## src/rtl/core_wb_arb.sv

```systemverilog
// core_wb_arb: grants the single register-file write port to either the pipeline
// write-back stage or the long-latency unit, and tracks long-latency destinations.
module core_wb_arb #(
  parameter int unsigned XLEN        = 32,
  parameter int unsigned RFIDX_WIDTH = 5,
  parameter int unsigned STARVE_LIM  = 4
) (
  input  logic                      clk,
  input  logic                      rst_n,
  input  logic                      pipe_vld_i,
  input  logic [RFIDX_WIDTH-1:0]    pipe_rd_idx_i,
  input  logic [XLEN-1:0]           pipe_rd_data_i,
  output logic                      pipe_rdy_o,
  input  logic                      lu_vld_i,
  input  logic [RFIDX_WIDTH-1:0]    lu_rd_idx_i,
  input  logic [XLEN-1:0]           lu_rd_data_i,
  output logic                      lu_rdy_o,
  input  logic                      lu_issue_i,
  input  logic [RFIDX_WIDTH-1:0]    lu_issue_idx_i,
  output logic                      rf_wen_o,
  output logic [RFIDX_WIDTH-1:0]    rf_widx_o,
  output logic [XLEN-1:0]           rf_wdata_o,
  output logic [2**RFIDX_WIDTH-1:0] rd_pending_o
);

  localparam int unsigned NREG           = 2**RFIDX_WIDTH;
  localparam logic [3:0]  STARVE_CNT_LIM = 4'(STARVE_LIM);

  typedef enum logic [1:0] {
    GNT_NONE,
    GNT_PIPE,
    GNT_LU
  } gnt_e;

  gnt_e            gnt;
  logic            pipe_real;
  logic            lu_real;
  logic            force_lu;
  logic [3:0]      starve_cnt;
  logic [3:0]      starve_nxt;
  logic [NREG-1:0] issue_set;
  logic [NREG-1:0] lu_clr;
  logic [NREG-1:0] pend_nxt;

  // Writes to x0 are "real" for nobody: they are acknowledged and dropped.
  always_comb begin
    pipe_real = pipe_vld_i && (pipe_rd_idx_i != '0);
    lu_real   = lu_vld_i && (lu_rd_idx_i != '0);
    force_lu  = (starve_cnt == STARVE_CNT_LIM);
    gnt       = GNT_NONE;
    if (lu_real && (!pipe_real || force_lu)) begin
      gnt = GNT_LU;
    end else if (pipe_real) begin
      gnt = GNT_PIPE;
    end
  end

  assign pipe_rdy_o = !pipe_real || (gnt == GNT_PIPE);
  assign lu_rdy_o   = !lu_real || (gnt == GNT_LU);

  always_comb begin
    starve_nxt = '0;
    if (lu_real && (gnt != GNT_LU)) begin
      starve_nxt = force_lu ? starve_cnt : starve_cnt + 4'd1;
    end
  end

  // A fresh issue to the index being retired wins: the new op is now outstanding.
  always_comb begin
    issue_set = '0;
    lu_clr    = '0;
    if (lu_issue_i && (lu_issue_idx_i != '0)) begin
      issue_set[lu_issue_idx_i] = 1'b1;
    end
    if (gnt == GNT_LU) begin
      lu_clr[lu_rd_idx_i] = 1'b1;
    end
    pend_nxt    = (rd_pending_o & ~lu_clr) | issue_set;
    pend_nxt[0] = 1'b0;
  end

  always_ff @(posedge clk or negedge rst_n) begin
    if (!rst_n) begin
      starve_cnt   <= '0;
      rd_pending_o <= '0;
      rf_wen_o     <= 1'b0;
      rf_widx_o    <= '0;
      rf_wdata_o   <= '0;
    end else begin
      starve_cnt   <= starve_nxt;
      rd_pending_o <= pend_nxt;
      rf_wen_o     <= (gnt != GNT_NONE);
      case (gnt)
        GNT_PIPE: begin
          rf_widx_o  <= pipe_rd_idx_i;
          rf_wdata_o <= pipe_rd_data_i;
        end
        GNT_LU: begin
          rf_widx_o  <= lu_rd_idx_i;
          rf_wdata_o <= lu_rd_data_i;
        end
        default: begin
          rf_widx_o  <= rf_widx_o;
          rf_wdata_o <= rf_wdata_o;
        end
      endcase
    end
  end

endmodule

```

## config.mk

```make
export PLATFORM = asap7
export DESIGN_NAME = core_wb_arb
export DESIGN_NICKNAME = d
export VERILOG_FILES = /design/src/rtl/core_wb_arb.sv
export SDC_FILE = /design/constraint.sdc
export NUM_CORES = 1
export LEC_CHECK = 0
export BUFFER_PORTS_ARGS = -buffer_cell BUFx4_ASAP7_75t_R
export CORE_MARGIN = 2
export CORE_UTILIZATION = 51
export CORNER = WC
export CTS_BUF_LIST = BUFx4_ASAP7_75t_R BUFx8_ASAP7_75t_R BUFx16f_ASAP7_75t_R
export DETAILED_ROUTE_END_ITERATION = 7
export PLACE_DENSITY = 0.84
export SYNTH_ARGS = -nofsm -noshare
export SYNTH_HDL_FRONTEND = slang
export SYNTH_SLANG_ARGS = --single-unit
export TNS_END_PERCENT = 100
```

## constraint.sdc

```tcl
# times in ps, capacitances in fF
create_clock -name clk -period 435 [get_ports clk]
set_input_delay 21.75 -clock clk [delete_from_list [all_inputs] [get_ports clk]]
set_output_delay 21.75 -clock clk [all_outputs]
set_load 2 [all_outputs]
```

==> impl_metrics.yaml, run 1 <==
detailed_routing:
  wire_per_inst_um: 2.27
  vias: 5094
  drt_iter0_drc: 174
  routed_wl_um: 1690
  drt-m2-wl_um: 541
  antenna_left: 0
  detail_route.first_pass.iterations: 4
  wl_m4_um: 244
  drc: 0
  viasPerCell: 6.84
  route.m3.wl_um: 769
floorplan:
  die_area_um2: 205
  core.rowCount: 37
  start_util_pct: 52.9
  core_um2: 102
  die_width_um: 14.3
  die_h_um: 14.3
  ioPinCount: 156
logic_synthesis:
  syn_avg_cell_area_um2: 0.149
  ys_ff_latch: 73
  ys_async_sr_fraction_pct: 100
  yosysMostFrequentCell: "INVx1"
  yosysTopAreaCell: "DFFASRHQNx1"
  synth_cell_type_count: 30
  synth_top_cell_area_share_pct: 51.0
  syn_inst: 364
  synth_area_um2: 54.2
  ys_top_cells_by_count: "83 x INVx1, 73 x DFFASRHQNx1, 40 x NOR2x1, 37 x AO221x2, 30 x AO21x1"
  yosys_warnings: 1
  synthTopCellsByArea: "DFFASRHQNx1 51%, AO221x2 11%, INVx1 6.7%, NOR2x1 6.5%, AO32x1 5.4%"
  yosysSeqAreaShare_pct: 51.0
  ys.flop_type: "DFFASRHQNx1"
pwr:
  p_sw_share_pct: 29.9
  p_int_uw: 238
  combPwrFrac_pct: 28.6
  power.density_nw_per_um2: 4210
  leakage_uw: 0.855
  switching_power_uw: 102
  vdd_drop_max_v: 0.00258
  seq_power_share_pct: 42.4
  power.share.clock_pct: 29.0
placement:
  post-dp-hpwl_um: 1250
  gp_congestion: 0.562
  portBuffers: 154
clock_tree:
  clockBufferDepth: 2
  cts_tree: "built"
  cts_max_level: 3
  clkTransAtPathRegs_ps: 34
  cts_buffers: 9
  clock-sinks: 73
  clk_latency_ps: 90
  cts-root-buf: "BUFx4"
setup_path:
  reg2reg_slack_ps: 14
  critPathTopFamily: "compound AO/OA/AOI/OAI gates"
  crit_required_ps: 498
  crit_slowest_cell: "OA21x2"
  critPathMaxStageDelay_ps: 99
  start_kind: "flip-flop"
  crit_fanout: 32
  critPathKind: "flip-flop to flip-flop"
  cp_num_buf_inv: 2
  cp.arrival_ps: 483
  cp-end-kind: "flip-flop"
  crit_chain: "INVx1, AND4x1, OA21x2, AO221x2, BUFx2"
layout:
  fill_cells: 456
  layout-drive-gt1-share_pct: 45.8
  post-route-util_pct: 79.0
  fin_nets: 750
  area_delta_synth_final_pct: 49.4
  diodes: 0
global_route:
  grt_usage_pct: 9.79
  grt_overflow: 0
  grt_max_degree: 74
  grt_pass1_vias: 4703
  grt_pass1_wl_um: 2590
sta:
  period_share_pct: 96.7
  skew_ps: 5.28
  max_slew_margin_pct: 12.4
  rsz0062_at_grt: "no"
  finalSetupViolCount: 0
  tns_ps: 0
  fin_hold_ws_ps: -3.67
  drv_slew: 0
  tightest_slew_ps: 280
  fmax_ghz: 2.38
  period_needed_ps: 421
  finalHoldViolations: 2
run_status:
  status: "finished, violations left"
  violations: "hold timing"
worst_hold_path:
  hold_path.class: "input port to async pin"
run:
  maxCapViolCount: 0
## worst reg2reg max path, stage by stage, from the launching register on
cell and delay [ps]:
DFFASRHQNx1 97, INVx1 27, AND4x1 49, OA21x2 99, AO221x2 93, BUFx2 28
## cells by family after synthesis
family	count (synthesis)	share of synthesized area (%)
AO/OA/AOI/OAI	108	24.7
other	2	0.161
flip-flops	73	51.0
AND/OR/NAND/NOR	80	13.4
XOR/XNOR	2	0.591
buffers and inverters	99	10.1
## cell usage in the layout, fill, tap and decap left out, types with 2 or more instances in the layout
| cell type | count |
|---|---|
| AND4x1 | 5 |
| OAI21x1 | 5 |
| OR3x1 | 11 |
| OA21x2 | 4 |
| INVx1 | 83 |
| INVx2 | 2 |
| DFFASRHQNx1 | 73 |
| AND3x1 | 8 |
| AO21x1 | 30 |
| BUFx2 | 79 |
| AND2x2 | 10 |
| OR5x1 | 2 |
| TIEHIx1 | 73 |
| XNOR2x2 | 2 |
| NOR2x1 | 40 |
| AO22x1 | 4 |
| AO32x1 | 25 |
| AO221x2 | 37 |
| BUFx4 | 166 |
## final timing paths
kind,from,endpoint,depth (start not counted)
min in group clk,lu_issue_idx_i[2],rd_pending_o[29],3
setup reg to reg,starve_cnt[2],rf_wdata_o[23],5
setup / recovery,starve_cnt[2],rf_wdata_o[23],5
hold reg to reg,rd_pending_o[24],rd_pending_o[24],1
hold / removal,rst_n,rf_wdata_o[22],2
max in group asynchronous,rst_n,rf_wdata_o[20],2
## power groups by stage
stage,Clock (uW),Sequential (uW),Combinational [uW]
floorplan,0,147,43.9
global placement,0,148,81.8
detailed placement,0,148,82.8
CTS,98.9,145,96.4
global route,105,145,102
finish,98.9,145,97.4
## area by class of cell
| class | instances | area (um^2) | area share, % |
|---|---|---|---|
| clock buffer | 13 | 1.40 | 1.73 |
| tap | 74 | 2.16 | 2.66 |
| multi-input combinational | 190 | 21.0 | 25.9 |
| inverter | 84 | 3.75 | 4.63 |
| clock inverter | 3 | 0.190 | 0.234 |
| tie | 74 | 3.24 | 4.00 |
| timing repair buffer | 234 | 21.6 | 26.7 |
| sequential | 73 | 27.7 | 34.2 |
## per-stage QoR
step / cell area, um^2 / setup WS (ps) / power (uW) / std cells
3_3_place_gp: 73.8 / 39.3 / 230 / 652
4_1_cts: 80.9 / 5.00 / 340 / 743
3_5_place_dp: 73.8 / 30.9 / 231 / 652
5_1_grt: 81.0 / 0.0199 / 352 / 745
2_1_floorplan: 57.4 / 77.2 / 191 / 436
6_report: 81.0 / 14.4 / 341 / 745
## what timing repair did
item                                    CTS  global route
pin swaps                                 1             0
setup buffers                             1             1
hold buffers                             74             1
endpoints found under the hold margin   110             1
gates cloned                              0             0
resized for setup                         0             0
endpoints found under the setup margin    1            32
## sequential cells by signal, summed over array words and instances, names as in the netlist
name          flops
rf_wdata_o       32
rd_pending_o     31
starve_cnt        4
rf_widx_o         5
rf_wen_o          1
## layer usage
metal | track usage [%] | share of wire (%)
M2 | 20.7 | 32
M3 | 18.7 | 46
M4 | 3.81 | 14
M5 | 5.03 | 7.9
M6 | 0 | 0
M7 | 0 | 0
Power figures use the tool's default switching activity.
==> inputs of run 2 (changes only) <==
--- a/config.mk
+++ b/config.mk
@@ -12,6 +12,7 @@
 export CTS_BUF_LIST = BUFx4_ASAP7_75t_R BUFx8_ASAP7_75t_R BUFx16f_ASAP7_75t_R
 export DETAILED_ROUTE_END_ITERATION = 7
 export PLACE_DENSITY = 0.84
+export RECOVER_POWER = 50
 export SYNTH_ARGS = -nofsm -noshare
 export SYNTH_HDL_FRONTEND = slang
 export SYNTH_SLANG_ARGS = --single-unit
==> impl_metrics.yaml, run 2 (synthesis results as in run 1) <==
sta:
  fmax_ghz: 2.37
  finalSetupViolCount: 0
  drv_slew: 112
  max_slew_margin_pct: -55.1
  finalHoldViolations: 0
  period_share_pct: 96.8
  tightest_slew_ps: 496
  tns_ps: 0
  rsz0062_at_grt: "no"
  skew_ps: 5.17
  period_needed_ps: 421
worst_hold_path:
  hold_path.class: "input port to flip-flop"
layout:
  instances_no_fill: 745
  final_cell_mix: "165 x BUFx4, 83 x INVx1, 80 x BUFx2"
  largest_registers: "rf_wdata_o (32), rd_pending_o (31), rf_widx_o (5)"
  area_delta_synth_final_pct: 49.2
  multiInputGateArea_um2: 21.0
  fill_cells: 456
  regMostFlops: "rf_wdata_o"
  fin_nets: 750
  final_common_cell: "BUFx4"
  largest_reg_flops: 32
  layout-drive-gt1-share_pct: 45.8
  final-seq-area_um2: 27.7
  post-route-util_pct: 78.9
  diodes: 0
global_route:
  grt_pass1_wl_um: 2590
  grt_usage_pct: 9.79
  grt_pass1_vias: 4703
  grt_max_degree: 74
  grt_overflow: 0
placement:
  portBuffers: 154
  gp_congestion: 0.562
  post-dp-hpwl_um: 1250
  dp_cells: 652
pwr:
  power.density_nw_per_um2: 4210
  combPwrFrac_pct: 28.6
  power.share.clock_pct: 28.9
  vdd_drop_max_v: 0.00256
  seq_power_share_pct: 42.5
  total_power_uw: 341
  p_sw_share_pct: 29.7
  p_int_uw: 239
  switching_power_uw: 101
  leakage_uw: 0.853
clock_tree:
  clk_latency_ps: 89
  cts_max_level: 3
  cts-root-buf: "BUFx4"
  cts_buffers: 9
  clkTransAtPathRegs_ps: 35
  clock-sinks: 73
  ctsResizeCount: 0
  cts_tree: "built"
  clockBufferDepth: 2
detailed_routing:
  drt_iter0_drc: 145
  antenna_left: 0
  drc: 0
  routed_wl_um: 1690
  wire_per_inst_um: 2.26
  vias: 5110
  viasPerCell: 6.86
  detail_route.first_pass.iterations: 4
setup_path:
  cp.arrival_ps: 483
  critPathKind: "flip-flop to flip-flop"
  cp-end-kind: "flip-flop"
  start_kind: "flip-flop"
  crit_required_ps: 497
  crit_fanout: 32
floorplan:
  die_area_um2: 205
  die_width_um: 14.3
  ioPinCount: 156
  die_h_um: 14.3
  start_util_pct: 52.9
  core.rowCount: 37
  core_um2: 102
run_status:
  violations: "slew limit"
  status: "finished, violations left"
run:
  maxCapViolCount: 0
[run 2: cell types whose count changed in the layout (fill, tap and decap cells not counted)]
cell and change:
INVx2 +1, BUFx4 -1, INVx6 -1, BUFx2 +1
[run 2: worst paths after layout]
path | start | end | slack [ps] | depth (start not counted)
setup / recovery | starve_cnt[2] | rf_wdata_o[16] | 14 | 5
hold / removal | lu_issue_idx_i[2] | rd_pending_o[29] | 8 | 3
setup reg to reg | starve_cnt[2] | rf_wdata_o[16] | 14 | 5
hold reg to reg | rd_pending_o[24] | rd_pending_o[24] | 83 | 1
max in group asynchronous | rst_n | rf_wdata_o[14] | 271 | 2
min in group asynchronous | rst_n | rf_wdata_o[22] | 62 | 2
[run 2: power groups by stage]
stage	Combinational, uW	Clock [uW]	Sequential, uW
after CTS	96.4	98.9	145
final	97.5	98.6	145
after detailed placement	82.8	0	148
after global placement	81.8	0	148
after floorplan	43.9	0	147
after global routing	102	105	145
[run 2: critical path: stages (launching register included)]
cell	delay [ps]
DFFASRHQNx1	97
INVx1	26
AND4x1	49
OA21x2	98
AO221x2	81
BUFx2	28
[run 2: layout make-up]
class	instances	share of cell area [%]
Inverter	84	4.56
Clock buffer	13	1.73
Tie cell	74	4.00
Sequential cell	73	34.2
Timing Repair Buffer	234	26.7
Clock inverter	3	0.234
Multi-Input combinational cell	190	25.9
Tap cell	74	2.67
[run 2: repair_timing]
item,CTS,global route
setup buffers,1,1
endpoints found under the setup margin,1,32
pin swaps,1,0
hold endpoints to repair,110,1
hold buffers,74,1
[run 2: per-layer routing]
| metal | wire length (um) | track usage [%] |
|---|---|---|
| M7 | 0 | 0 |
| M6 | 0 | 0 |
| M5 | 130 | 5.03 |
| M4 | 239 | 3.81 |
| M3 | 770 | 18.7 |
| M2 | 544 | 20.7 |
[run 2: through the flow]
stage | setup WS, ps | hold WS [ps] | cell area, um^2
final | 13.8 | 8.45 | 80.9
after global routing | 0.0199 | 4.05 | 80.9
after CTS | 5.00 | 1.57 | 80.9
after detailed placement | 30.9 | 82.2 | 73.8
after global placement | 39.3 | 81.9 | 73.8
after floorplan | 77.2 | -6.50 | 57.4
==> inputs of run 3 (changes only) <==
--- a/config.mk
+++ b/config.mk
@@ -7,11 +7,11 @@
 export LEC_CHECK = 0
 export BUFFER_PORTS_ARGS = -buffer_cell BUFx4_ASAP7_75t_R
 export CORE_MARGIN = 2
-export CORE_UTILIZATION = 51
+export CORE_UTILIZATION = 52
 export CORNER = WC
-export CTS_BUF_LIST = BUFx4_ASAP7_75t_R BUFx8_ASAP7_75t_R BUFx16f_ASAP7_75t_R
+export CTS_BUF_LIST = BUFx8_ASAP7_75t_R
 export DETAILED_ROUTE_END_ITERATION = 7
-export PLACE_DENSITY = 0.84
+export PLACE_DENSITY = 0.85
 export RECOVER_POWER = 50
 export SYNTH_ARGS = -nofsm -noshare
 export SYNTH_HDL_FRONTEND = slang
==> impl_metrics.yaml, run 3 (synthesis results as in run 1) <==
worst_hold_path:
  hold_path.class: "input port to flip-flop"
detailed_routing:
  wire_per_inst_um: 2.35
  routed_wl_um: 1720
  vias: 5093
  drc: 0
  drt_iter0_drc: 247
  detail_route.first_pass.iterations: 4
  viasPerCell: 6.95
  antenna_left: 0
setup_path:
  cp.arrival_ps: 388
  start_kind: "flip-flop"
  timing.rr.end: "rf_wdata_o[8]"
  r2r-start: "starve_cnt[2]"
  reg2regPathDepth: 4
  setup.worst_path.start: "starve_cnt[2]"
  reg2reg_slack_ps: 32
  crit_end: "lu_rdy_o"
  crit_required_ps: 413
  crit_fanout: 8
  cp-end-kind: "primary output"
  critPathKind: "flip-flop to primary output"
run_status:
  status: "finished, violations left"
  violations: "slew limit"
floorplan:
  die_h_um: 14.2
  core.rowCount: 37
  start_util_pct: 53.5
  die_width_um: 14.2
  ioPinCount: 156
  core_um2: 101
  die_area_um2: 202
global_route:
  grt_pass1_wl_um: 2440
  grt_max_degree: 45
  grt_overflow: 0
  grt_pass1_vias: 4436
  grt_usage_pct: 9.68
layout:
  regMostFlops: "rf_wdata_o"
  fin_nets: 738
  final_common_cell: "BUFx4"
  layout-drive-gt1-share_pct: 44.6
  instances_no_fill: 733
  diodes: 0
  area_delta_synth_final_pct: 49.4
  largest_reg_flops: 32
  largest_registers: "rf_wdata_o (32), rd_pending_o (31), rf_widx_o (5)"
  fill_cells: 446
  final_cell_mix: "153 x BUFx4, 84 x INVx1, 73 x DFFASRHQNx1, 73 x TIEHIx1, 66 x BUFx2"
clock_tree:
  clk_latency_ps: 76
  clockBufferDepth: 2
  cts_tree: "built"
  cts_max_level: 3
  cts_buffers: 9
  clock-sinks: 73
  clkTransAtPathRegs_ps: 22
  cts-root-buf: "BUFx8"
sta:
  finalHoldViolations: 0
  drv_slew: 38
  max_slew_margin_pct: -1.98
  fmax_ghz: 2.44
  tns_ps: 0
  tightest_slew_ps: 326
  period_share_pct: 94.1
  layout_setup_ws_ps: 25.6
  finalSetupViolCount: 0
  skew_ps: 4.00
  rsz0062_at_grt: "no"
  period_needed_ps: 409
pwr:
  power.density_nw_per_um2: 4670
  vdd_drop_max_v: 0.00241
  total_power_uw: 378
  leakage_uw: 0.862
run:
  maxCapViolCount: 0
placement:
  gp_congestion: 0.575
  post-place-ws_ps: 31.9
  dp_cells: 654
  post-dp-hpwl_um: 1270
  portBuffers: 154
## run 3: changes by cell type in the layout (fill, tap and decap cells not counted), sizes merged
cell,change
BUF,-11
INV,-1
## run 3: metal layers
| metal | share of wire, % | GRT usage (%) | vias to the layer above | routed length [um] |
|---|---|---|---|---|
| M1 | - | - | 1777 | - |
| M2 | 30 | 21.4 | 2619 | 519 |
| M3 | 46 | 17.5 | 563 | 787 |
| M4 | 16 | 3.99 | 128 | 282 |
| M5 | 7.6 | 5.04 | 6 | 130 |
| M6 | 0.058 | 0 | 0 | 1 |
| M7 | 0 | 0 | - | 0 |
## run 3: layout make-up
cell class | count | area [um^2] | area share (%)
repair buffers | 222 | 20.7 | 25.6
inverters | 84 | 3.69 | 4.55
tie cells | 74 | 3.24 | 3.99
flip-flops and latches | 73 | 27.7 | 34.1
well taps | 74 | 2.16 | 2.66
clock inverters | 2 | 0.117 | 0.144
multi-input cells | 190 | 21.0 | 25.9
clock buffers | 14 | 2.45 | 3.02
## run 3: power by group
group	total [uW]	internal, uW	switching [uW]	leakage, uW
logic	92.4	50.6	41.2	0.620
clock network	140	85.9	54.5	0.0476
registers	145	138	6.92	0.194
## run 3: per-stage QoR
stage	util [%]	hold WS (ps)	cell area [um^2]
2_1_floorplan	-	-6.50	57.4
3_3_place_gp	73.0	61.7	74.0
3_5_place_dp	73.0	62.3	74.0
4_1_cts	77.0	0.0387	78.1
5_1_grt	79.9	0.00858	81.1
6_report	79.9	2.87	81.1
## run 3: what timing repair did
action | in CTS | in global routing
setup endpoints to repair | 0 | 1
hold buffers | 21 | 39
gates resized for setup | 0 | 1
hold endpoints to repair | 63 | 33
setup buffers | 0 | 3
## run 3: how the worst min path moves through the flow
| stage | start | endpoint | slack (ps) | depth (start not counted) |
|---|---|---|---|---|
| 2_1_floorplan | rst_n | rd_pending_o[10] | -6 | 0 |
| 3_5_place_dp | rst_n | rf_wdata_o[24] | 62 | 1 |
| 5_1_grt | pipe_rd_data_i[6] | rf_wdata_o[6] | 0.009 | 2 |
| 3_3_place_gp | rst_n | rf_wdata_o[24] | 62 | 1 |
| 6_report | pipe_rd_data_i[14] | rf_wdata_o[14] | 3 | 2 |
| 4_1_cts | lu_rd_data_i[19] | rf_wdata_o[19] | 0.04 | 2 |
## run 3: critical path: stages, from the launching register on
cell         delay [ps]
DFFASRHQNx1         100
INVx1                28
AND4x1               51
BUFx3                43
OR3x1                43
BUFx4                46
